<file path="src/rtl/tact_debounce.sv">
// Push-button debouncer: 2-flop synchronizer, four-state qualification FSM,
// press/release/long-press strobes and a wrapping press counter.
module tact_debounce #(
    parameter int unsigned W_DB    = 18,
    parameter int unsigned W_LONG  = 25,
    parameter logic        TACT_ON = 1'b0
) (
    input  logic       CLK_24MHz,
    input  logic       RST,
    input  logic       Tact1,
    output logic       tact_level,
    output logic       press_pulse,
    output logic       release_pulse,
    output logic       long_pulse,
    output logic [7:0] press_cnt
);

    localparam logic TACT_OFF = ~TACT_ON;

    localparam int unsigned W_CNT = 8;
    localparam int unsigned W_ST  = 2;

    localparam logic [W_DB-1:0]   DB_MAX   = '1;
    localparam logic [W_LONG-1:0] LONG_MAX = '1;

    localparam logic [W_ST-1:0] ST_RELEASED     = 2'd0;
    localparam logic [W_ST-1:0] ST_PRESS_WAIT   = 2'd1;
    localparam logic [W_ST-1:0] ST_PRESSED      = 2'd2;
    localparam logic [W_ST-1:0] ST_RELEASE_WAIT = 2'd3;

    logic              sync1_q, sync2_q;
    logic              raw_p;

    logic [W_ST-1:0]   state_q,   state_d;
    logic [W_DB-1:0]   db_q,      db_d;
    logic [W_LONG-1:0] long_q,    long_d;
    logic              level_q,   level_d;
    logic              press_q,   press_d;
    logic              release_q, release_d;
    logic              lpulse_q,  lpulse_d;
    logic [W_CNT-1:0]  cnt_q,     cnt_d;

    // Metastability guard; flops idle at the released level.
    always_ff @(posedge CLK_24MHz) begin
        if (RST) begin
            sync1_q <= TACT_OFF;
            sync2_q <= TACT_OFF;
        end else begin
            sync1_q <= Tact1;
            sync2_q <= sync1_q;
        end
    end

    assign raw_p = (sync2_q == TACT_ON);

    // State, counters and registered outputs.
    always_ff @(posedge CLK_24MHz) begin
        if (RST) begin
            state_q   <= ST_RELEASED;
            db_q      <= '0;
            long_q    <= '0;
            level_q   <= 1'b0;
            press_q   <= 1'b0;
            release_q <= 1'b0;
            lpulse_q  <= 1'b0;
            cnt_q     <= '0;
        end else begin
            state_q   <= state_d;
            db_q      <= db_d;
            long_q    <= long_d;
            level_q   <= level_d;
            press_q   <= press_d;
            release_q <= release_d;
            lpulse_q  <= lpulse_d;
            cnt_q     <= cnt_d;
        end
    end

    // Next-state and next-output logic; strobes default low every cycle.
    always_comb begin
        state_d   = state_q;
        db_d      = db_q;
        long_d    = long_q;
        level_d   = level_q;
        press_d   = 1'b0;
        release_d = 1'b0;
        lpulse_d  = 1'b0;
        cnt_d     = cnt_q;

        case (state_q)
            ST_RELEASED: begin
                if (raw_p) begin
                    state_d = ST_PRESS_WAIT;
                    db_d    = '0;
                end
            end
            ST_PRESS_WAIT: begin
                if (!raw_p) begin
                    state_d = ST_RELEASED;
                    db_d    = '0;
                end else if (db_q == DB_MAX) begin
                    state_d = ST_PRESSED;
                    level_d = 1'b1;
                    press_d = 1'b1;
                    cnt_d   = cnt_q + W_CNT'(1);
                    long_d  = '0;
                end else begin
                    db_d = db_q + W_DB'(1);
                end
            end
            ST_PRESSED: begin
                if (!raw_p) begin
                    state_d = ST_RELEASE_WAIT;
                    db_d    = '0;
                end else if (long_q != LONG_MAX) begin
                    // Saturation makes the strobe fire once per press.
                    long_d   = long_q + W_LONG'(1);
                    lpulse_d = (long_d == LONG_MAX);
                end
            end
            ST_RELEASE_WAIT: begin
                if (raw_p) begin
                    state_d = ST_PRESSED;
                end else if (db_q == DB_MAX) begin
                    state_d   = ST_RELEASED;
                    level_d   = 1'b0;
                    release_d = 1'b1;
                end else begin
                    db_d = db_q + W_DB'(1);
                end
            end
            default: begin
                state_d = ST_RELEASED;
            end
        endcase
    end

    assign tact_level    = level_q;
    assign press_pulse   = press_q;
    assign release_pulse = release_q;
    assign long_pulse    = lpulse_q;
    assign press_cnt     = cnt_q;

endmodule
</file>
<file path="config.mk">
export PLATFORM = asap7
export DESIGN_NAME = tact_debounce
export DESIGN_NICKNAME = d
export VERILOG_FILES = /design/src/rtl/tact_debounce.sv
export SDC_FILE = /design/constraint.sdc
export NUM_CORES = 1
export LEC_CHECK = 0
export BUFFER_PORTS_ARGS = -buffer_cell BUFx2_ASAP7_75t_R
export CELL_PAD_IN_SITES_DETAIL_PLACEMENT = 1
export CELL_PAD_IN_SITES_GLOBAL_PLACEMENT = 2
export CORE_MARGIN = 1
export CORE_UTILIZATION = 25
export CORNER = BC
export CTS_CLUSTER_DIAMETER = 40
export DETAILED_ROUTE_END_ITERATION = 6
export MAX_ROUTING_LAYER = M5
export PLACE_DENSITY = 0.59
export SLEW_MARGIN = 5
export SYNTH_ARGS = -nofsm -noshare
export SYNTH_HDL_FRONTEND = slang
export SYNTH_SLANG_ARGS = --single-unit
</file>
<file path="constraint.sdc">
# times in ps, capacitances in fF
create_clock -name CLK_24MHz -period 220 [get_ports CLK_24MHz]
set_input_delay 22 -clock CLK_24MHz [delete_from_list [all_inputs] [get_ports CLK_24MHz]]
set_output_delay 22 -clock CLK_24MHz [all_outputs]
set_load 2 [all_outputs]
</file>
==> results_dict.tcl, run 1 <==
set metrics [dict create \
    ys_types 29 \
    start_util_pct 25.5 \
    violations "negative setup slack" \
    drt_iter0_drc 77 \
    antennaDiodeCount 0 \
    final_area_um2 58.2 \
    rows 49 \
    setup_violations 16 \
    outcome "finished with violations" \
    place_ws_ps -13.7 \
    grt_busiest_layer "M2" \
    finalHoldViolations 0 \
    nets 447 \
    grt_use_m4_pct 2.17 \
    dp_hpwl_um 739 \
    avgViaCountPerCell 6.13 \
    layout-drive-gt1-share_pct 42.3 \
    post-route-util_pct 33.0 \
    fp.dieH_um 15.4 \
    synth_ff_type "DFFHQNx1" \
    gr-total-overflow 0 \
    totalPowerFinal_uw 937 \
    arrival_ps 271 \
    ir_drop_mv 6.33 \
    clock_sinks 59 \
    tightest_slew_ps 45.1 \
    yosysSeqAreaShare_pct 38.2 \
    core_um2 176 \
    grtUsagem3_pct 11.2 \
    syn_nets 355 \
    grt_util_all_layers_pct 7.02 \
    cts-root-buf "BUFx4" \
    end_kind "register" \
    power_leakage_nw 44.5 \
    post-route-min-period_ps 231 \
    wl_per_cell_um 1.86 \
    dr.pass1.iters 4 \
    io_pins 15 \
    cts_buffers 9 \
    synth_area_per_cell_um2 0.128 \
    relSlewSlack_pct 85.9 \
    synth_cells 352 \
    layout_setup_ws_ps -10.9 \
    period_share_pct 105 \
    dpl_cell_area_um2 53.6 \
    area_growth_pct 29.3 \
    grt_pass1_wl_um 1640 \
    required_ps 260 \
    ant_nets 0 \
    gp_congestion 0.568 \
    critPathKind "reg -> reg" \
    cp_max_fo 6 \
    cts_tree "done" \
    grt_max_degree 18 \
    rsz0062_at_grt "yes" \
    clock_skew_ps 3.13 \
    yosysWarnings 1 \
    dr_total_vias 3353 \
    htree_levels 3 \
    max_freq_mhz 4330 \
    clk_path_buf_depth 2 \
    cp-start-kind "register" \
    whs_ps 2.88 \
    io_buffer_count 14 \
    synth_area_um2 45.0 \
    hp-class "in -> reg" \
    power_density_nw_per_um2 16100 \
    die_x_um 15.4 \
    grt_util_m2_pct 11.3 \
    clk_latency_ps 48 \
    die_area_um2 238 \
    maxCapViolations 0 \
    ys_ff_latch 59 \
    synthArstFlopShare_pct 0 \
    drt_wl_total_um 1020 \
    drc 0 \
    grt_pass1_vias 3453 \
    clkSlewWorstSetupHoldPaths_ps 18 \
    slew_violations 0 \
]
-- critical path: stages, from the launching register on --
cell and delay, ps:
DFFHQNx1 40, OR3x2 28, OR5x1 35, BUFx6f 16
NOR3x2 11, AO32x1 26, BUFx3 18, BUFx6f 13
AO21x1 12, AND3x1 18
-- per-stage QoR --
| stage | setup TNS [ps] | instances |
|---|---|---|
| 5_1_grt | -199 | 547 |
| 3_5_place_dp | -204 | 515 |
| 6_report | -75.0 | 547 |
| 3_3_place_gp | -186 | 515 |
| 4_1_cts | -74.1 | 540 |
| 2_1_floorplan | -573 | 352 |
-- worst paths after layout --
kind	endpoint	cells after the start	slack [ps]	start
max reg2reg	long_q[3]	9	-11	long_q[2]
max	long_q[3]	9	-11	long_q[2]
min reg2reg	sync2_q	1	32	sync1_q
min	state_q[0]	3	3	RST
-- synth_stat cells (2+ instances only) --
cell | count | area share, %
DFFHQNx1 | 59 | 38
INVx1 | 40 | 3.9
OR3x1 | 26 | 5.1
OAI21x1 | 22 | 5.7
AND3x1 | 21 | 4.1
OR4x1 | 21 | 4.8
AND2x2 | 17 | 3.3
NAND2x1 | 16 | 3.1
OR2x2 | 16 | 3.1
AO21x1 | 15 | 2.9
OA211x2 | 13 | 3.4
BUFx2 | 12 | 1.9
AO32x1 | 11 | 2.9
XNOR2x2 | 10 | 3.6
AOI21x1 | 9 | 2.3
NOR2x1 | 7 | 1.4
OR5x1 | 7 | 1.8
BUFx3 | 5 | 0.97
XOR2x2 | 5 | 1.8
AND4x1 | 3 | 0.68
BUFx6f | 3 | 0.97
OA21x2 | 3 | 0.68
AND5x1 | 2 | 0.52
NOR3x1 | 2 | 0.71
OR3x2 | 2 | 0.45
OR4x2 | 2 | 0.52
-- cell families (layout without fill, tap and decap cells) --
group / count (synthesis) / after routing / share of synthesized area (%)
AND/OR/NAND/NOR: 142 / 142 / 29.5
buffers and inverters: 61 / 158 / 8.36
AO/OA/AOI/OAI: 75 / 75 / 18.6
flip-flops: 59 / 59 / 38.2
XOR/XNOR: 15 / 15 / 5.35
-- state kept, by name, indices dropped and copies added (netlist names) --
name / flops
press_pulse: 1
sync2_q: 1
long_pulse: 1
state_q: 2
db_q: 18
sync1_q: 1
long_q: 25
tact_level: 1
release_pulse: 1
press_cnt: 8
-- where the power goes --
group	internal, mW	switching (mW)
registers	0.404	0.000848
clock network	0.320	0.185
logic	0.0113	0.0161
total	0.735	0.201
-- final cells by class --
type / instances / area [um^2]
fillers: 992 / 118
multi-input cells: 232 / 24.3
flip-flops and latches: 59 / 17.2
repair buffers: 102 / 9.27
well taps: 98 / 2.86
clock buffers: 13 / 2.46
inverters: 40 / 1.76
clock inverters: 3 / 0.321
-- per-layer routing --
metal	share of wire (%)	wire, um	vias up
M3	51	520	76
M1	-	-	1423
M7	0	0	-
M4	4.3	44	20
M2	42	429	1834
M6	0	0	0
M5	2.0	20	0
-- what timing repair did --
action	in CTS	in global routing
hold buffers	2	0
resized for setup	5	4
pin swaps	12	16
gates cloned	2	0
setup buffers	5	7
hold endpoints to repair	1	0
setup endpoints to repair	23	28
-- layout by cell type (no fill, tap or decap), drive strengths merged, types with 3 or more instances in the layout --
cell type	Yosys	layout
BUF	21	115
DFFHQN	59	59
INV	40	43
OR3	28	28
OR4	23	23
OAI21	22	22
AND3	21	21
AND2	17	17
NAND2	16	16
OR2	16	16
AO21	15	15
OA211	13	13
AO32	11	11
XNOR2	10	10
AOI21	9	9
OR5	7	7
NOR2	7	7
XOR2	5	5
OA21	3	3
AND4	3	3
(Power assumes the default switching activity.)
==> inputs of run 2 (changes only) <==
--- a/config.mk
+++ b/config.mk
@@ -14,7 +14,7 @@
 export CTS_CLUSTER_DIAMETER = 40
 export DETAILED_ROUTE_END_ITERATION = 6
 export MAX_ROUTING_LAYER = M5
-export PLACE_DENSITY = 0.59
+export PLACE_DENSITY_LB_ADDON = 0.1
 export SLEW_MARGIN = 5
 export SYNTH_ARGS = -nofsm -noshare
 export SYNTH_HDL_FRONTEND = slang
==> constraint.sdc (replaced) <==
# times in ps, capacitances in fF
create_clock -name CLK_24MHz -period 220 [get_ports CLK_24MHz]
set_input_delay 66 -clock CLK_24MHz [delete_from_list [all_inputs] [get_ports CLK_24MHz]]
set_output_delay 66 -clock CLK_24MHz [all_outputs]
set_load 2 [all_outputs]
==> run 2 against run 1 <==
Net effect:
- critical endpoint is now long_q[21]
- clock power down 18%
- setup slack worse by 5.2 ps
- highest routed layer unchanged
- fmax fell by 2.2%
- utilization shrank 0.61 points
- the run still ends with negative setup slack unresolved
- non-clock buffer count down 7
- critical path type unchanged
- combinational power decreased by 7%
- largest cell class unchanged
- sequential share of layout area up 0.56 points
==> results_dict.tcl, run 2 (synthesized netlist as in run 1, its figures left out) <==
set metrics [dict create \
    crit_path_top_delay_cell "DFFHQNx1" \
    outcome "finished with violations" \
    grt_max_degree 33 \
    die_x_um 15.4 \
    gp_congestion 0.572 \
    clock_skew_ps 3.42 \
    cp_cell_sequence "OR3x2, OR5x1, BUFx6f, NOR3x2, AO32x1, BUFx6f, BUFx12f, AO32x1, AND2x2" \
    drt_iter0_drc 48 \
    largest_reg_flops 25 \
    ant_nets 0 \
    cp_top_family "simple AND/OR/NAND/NOR gates" \
    wl_per_cell_um 1.94 \
    finalHoldViolations 0 \
    dr.pass1.iters 3 \
    relSlewSlack_pct 82.0 \
    gr-total-overflow 0 \
    critPathKind "reg -> reg" \
    tightest_slew_ps 57.7 \
    final_area_um2 57.1 \
    layout_setup_ws_ps -16.0 \
    dpl_cell_area_um2 53.0 \
    power_leakage_nw 43.1 \
    die_area_um2 238 \
    whs_ps 31.2 \
    drt_wl_total_um 1050 \
    grt_util_all_layers_pct 7.06 \
    required_ps 259 \
    end_kind "register" \
    layout-drive-gt1-share_pct 41.6 \
    slew_violations 0 \
    fin_cells 540 \
    cts_tree "done" \
    io_buffer_count 14 \
    dr_total_vias 3405 \
    cp_max_fo 8 \
    antennaDiodeCount 0 \
    clkSlewWorstSetupHoldPaths_ps 18 \
    io_pins 15 \
    critical_path_buf_inv_count 3 \
    dp_hpwl_um 740 \
    cts-root-buf "BUFx4" \
    core_um2 176 \
    final_common_cell "BUFx3" \
    start_util_pct 25.5 \
    largest-register "long_q" \
    post-place-cells 509 \
    cts_buffers 9 \
    clock_sinks 59 \
    grt_pass1_wl_um 1640 \
    rows 49 \
    fp.dieH_um 15.4 \
    htree_levels 3 \
    arrival_ps 275 \
    hp-class "reg -> reg" \
    grt_pass1_vias 3293 \
    layout_common_cells "73 x BUFx3, 59 x DFFHQNx1, 39 x INVx1" \
    power_density_nw_per_um2 14800 \
    setup_violations 24 \
    ir_drop_mv 4.24 \
    rsz0062_at_grt "yes" \
    area_growth_pct 26.9 \
    max_freq_mhz 4240 \
    max_stage_delay_ps 40 \
    clk_latency_ps 47 \
    violations "negative setup slack" \
    cp-start-kind "register" \
    drc 0 \
    clk_path_buf_depth 2 \
    avgViaCountPerCell 6.31 \
    post-route-min-period_ps 236 \
    maxCapViolations 0 \
    period_share_pct 107 \
    nets 440 \
    totalPowerFinal_uw 846 \
]
[run 2: cell types whose count changed in the layout (fill, tap and decap cells not counted), sizes merged]
cell / change
INV: -2
BUF: -5
[run 2: through the flow]
step                setup WS, ps  setup TNS, ps  util [%]
finish                     -16.0           -222      32.3
global route               -22.4           -402      32.3
CTS                        -17.3           -175      31.6
detailed placement         -14.8           -285      30.0
global placement           -13.1           -247      30.0
floorplan                  -33.6           -573         -
[run 2: final cells by class]
class | instances | area, um^2
clock buffer | 15 | 2.17
clock inverter | 1 | 0.0729
fill | 1002 | 119
inverter | 40 | 1.76
multi-input combinational | 232 | 24.3
sequential | 59 | 17.2
tap | 98 | 2.86
timing repair buffer | 95 | 8.69
[run 2: path summary, 6_finish.rpt]
path | startpoint | end | slack, ps | cells after the start
hold / removal | sync1_q | sync2_q | 31 | 1
setup / recovery | long_q[1] | long_q[21] | -16 | 9
hold reg to reg | sync1_q | sync2_q | 31 | 1
setup reg to reg | long_q[1] | long_q[21] | -16 | 9
[run 2: per-layer routing]
layer	part of all wire, %	vias to the layer above	GRT usage [%]	wire length [um]
M7	0	-	-	0
M6	0	0	-	0
M5	2.5	0	2.07	26
M4	3.5	19	1.29	37
M3	49	75	10.9	512
M2	45	1903	12.2	473
M1	-	1408	-	-
[run 2: worst register-to-register path, stage by stage, from the launching register on]
cell	delay (ps)
DFFHQNx1	40
OR3x2	30
OR5x1	38
BUFx6f	18
NOR3x2	9
AO32x1	26
BUFx6f	19
BUFx12f	14
AO32x1	19
AND2x2	15
[run 2: power breakdown]
group          switching [mW]  internal, mW  total, mW
clock network           0.162         0.253      0.415
logic                  0.0159       0.00968     0.0256
registers            0.000842         0.405      0.405
total                   0.179         0.667      0.846
[run 2: what timing repair did]
| action | in CTS | in global routing |
|---|---|---|
| endpoints found under the setup margin | 25 | 33 |
| setup buffers | 5 | 10 |
| gates resized for setup | 4 | 7 |
| pin swaps | 15 | 18 |
| hold buffers | 0 | 0 |
==> inputs of run 3 (changes only) <==
==> constraint.sdc (replaced) <==
# times in ps, capacitances in fF
create_clock -name CLK_24MHz -period 220 [get_ports CLK_24MHz]
set_input_delay 11 -clock CLK_24MHz [delete_from_list [all_inputs] [get_ports CLK_24MHz]]
set_output_delay 11 -clock CLK_24MHz [all_outputs]
set_load 2 [all_outputs]
==> run 3 against run 2 <==
Net effect:
- the flow still finishes with violations (negative setup slack)
- register-to-register slack better by 3 ps
- clock skew is 0.52 ps lower
- combinational power is 7% higher
- clock-buffer cell count stayed put
- worst hold slack worse by 23 ps
- utilization is 0.43 points higher
- critical path type unchanged
==> results_dict.tcl, run 3 (synthesized netlist as in run 1, its figures left out) <==
set metrics [dict create \
    dr.pass1.iters 3 \
    wl_per_cell_um 1.93 \
    gp_congestion 0.542 \
    critical_path.endpoint "long_q[9]" \
    io_buffer_count 14 \
    arrival_ps 268 \
    tightest_slew_ps 45.2 \
    clk_path_buf_depth 2 \
    crit_path_top_delay_cell "DFFHQNx1" \
    nets 448 \
    cp_cell_sequence "OR3x1, OR4x2, OR3x2, AO32x2, BUFx6f, OR5x1, AOI21x1" \
    period_share_pct 106 \
    largest_reg_flops 25 \
    dp_hpwl_um 760 \
    timing.reg2reg.setup_slack_ps -13 \
    whs_ps 8.51 \
    violations "negative setup slack" \
    finalHoldViolations 0 \
    max_stage_delay_ps 40 \
    power_leakage_nw 44.0 \
    p_sw_uw 182 \
    outcome "finished with violations" \
    required_ps 255 \
    post-route-min-period_ps 233 \
    hp-class "in -> reg" \
    io_pins 15 \
    final_area_um2 57.8 \
    cts_buffers 9 \
    avgViaCountPerCell 6.23 \
    cp-start-kind "register" \
    clock_sinks 59 \
    start_util_pct 25.5 \
    worstSetupStartpoint "db_q[8]" \
    setup_violations 21 \
    relSlewSlack_pct 85.9 \
    cts-root-buf "BUFx4" \
    layout_common_cells "72 x BUFx3, 59 x DFFHQNx1, 39 x INVx1" \
    pwr-share-comb_pct 3.1 \
    ant_nets 0 \
    r2r_cells 7 \
    largest-register "long_q" \
    dr_total_vias 3413 \
    die_x_um 15.4 \
    rows 49 \
    wl_m2_um 463 \
    grt_util_all_layers_pct 7.36 \
    grt_max_degree 33 \
    clock_skew_ps 2.90 \
    clkSlewWorstSetupHoldPaths_ps 17 \
    antennaDiodeCount 0 \
    die_area_um2 238 \
    dpl_cell_area_um2 53.3 \
    drc 0 \
    ir_drop_mv 5.45 \
    grt_pass1_wl_um 1710 \
    wl_m3_um 531 \
    maxCapViolations 0 \
    fin_cells 548 \
    layout-drive-gt1-share_pct 42.9 \
    power_density_nw_per_um2 15000 \
    end_kind "register" \
    cts_tree "done" \
    fp.dieH_um 15.4 \
    core_um2 176 \
    critPathKind "reg -> reg" \
    clk_latency_ps 46 \
    htree_levels 3 \
    post-place-cells 511 \
    hold_depth 4 \
    grt_pass1_vias 3423 \
    slew_violations 0 \
    seqPwrFrac_pct 46.6 \
    max_freq_mhz 4290 \
    internal-power_uw 688 \
    cp_max_fo 6 \
    final_common_cell "BUFx3" \
    area_growth_pct 28.5 \
    post-route-util_pct 32.8 \
    rsz0062_at_grt "yes" \
    wl_m4_um 42 \
    totalPowerFinal_uw 870 \
    swShare_pct 20.9 \
    gr-total-overflow 0 \
    layout_setup_ws_ps -13.4 \
    p_clk_share_pct 50.3 \
    drt_iter0_drc 65 \
    r2r_end "long_q[9]" \
    drt_wl_total_um 1060 \
    r2r_start "db_q[8]" \
]
==> run 3: worst min path at each step <==
stage / to / slack [ps] / from
finish: long_q[6] / 9 / RST
global route: long_q[6] / 9 / RST
global placement: sync1_q / 28 / Tact1
CTS: long_q[23] / 8 / RST
detailed placement: sync1_q / 28 / Tact1
floorplan: release_pulse / 15 / RST
==> run 3: final cells by class <==
cell class	instances	area, um^2
Inverter	40	1.76
Tap cell	98	2.86
Sequential cell	59	17.2
Clock inverter	1	0.0729
Clock buffer	15	2.29
Fill cell	1004	119
Timing Repair Buffer	103	9.37
Multi-Input combinational cell	232	24.3
==> run 3: through the flow <==
stage | setup TNS [ps] | setup slack (ps)
floorplan | -573 | -33.6
global route | -284 | -21.2
CTS | -160 | -14.9
global placement | -253 | -14.1
finish | -133 | -13.4
detailed placement | -266 | -14.6
==> run 3: routing by layer <==
layer / vias up / GRT usage (%) / share of wire [%]
M2: 1891 / 12.3 / 44
M1: 1425 / - / -
M3: 78 / 11.7 / 50
M6: 0 / - / 0
M7: - / - / 0
M5: 0 / 1.68 / 2.0
M4: 19 / 1.73 / 4.0
==> run 3: timing repair <==
| action | CTS | global route |
|---|---|---|
| setup buffers | 7 | 9 |
| resized for setup | 4 | 8 |
| cloned | 1 | 0 |
| hold buffers | 4 | 0 |
| endpoints found under the setup margin | 24 | 30 |
| endpoints found under the hold margin | 8 | 0 |
| pin swaps | 10 | 16 |
==> run 3: critical path: cells and delay by family (launching register included) <==
family,cells,cell delay (ps)
buf+inv,1,17
flops,1,40
compound gates,2,43
simple gates,4,120
==> run 3: power groups by stage <==
stage / clock, mW / combinational, mW / sequential [mW]
final: 0.438 / 0.0273 / 0.405
after global routing: 0.459 / 0.0292 / 0.405
after floorplan: 0 / 0.0184 / 0.420
after global placement: 0 / 0.0262 / 0.420
after detailed placement: 0 / 0.0263 / 0.420
after CTS: 0.446 / 0.0278 / 0.405
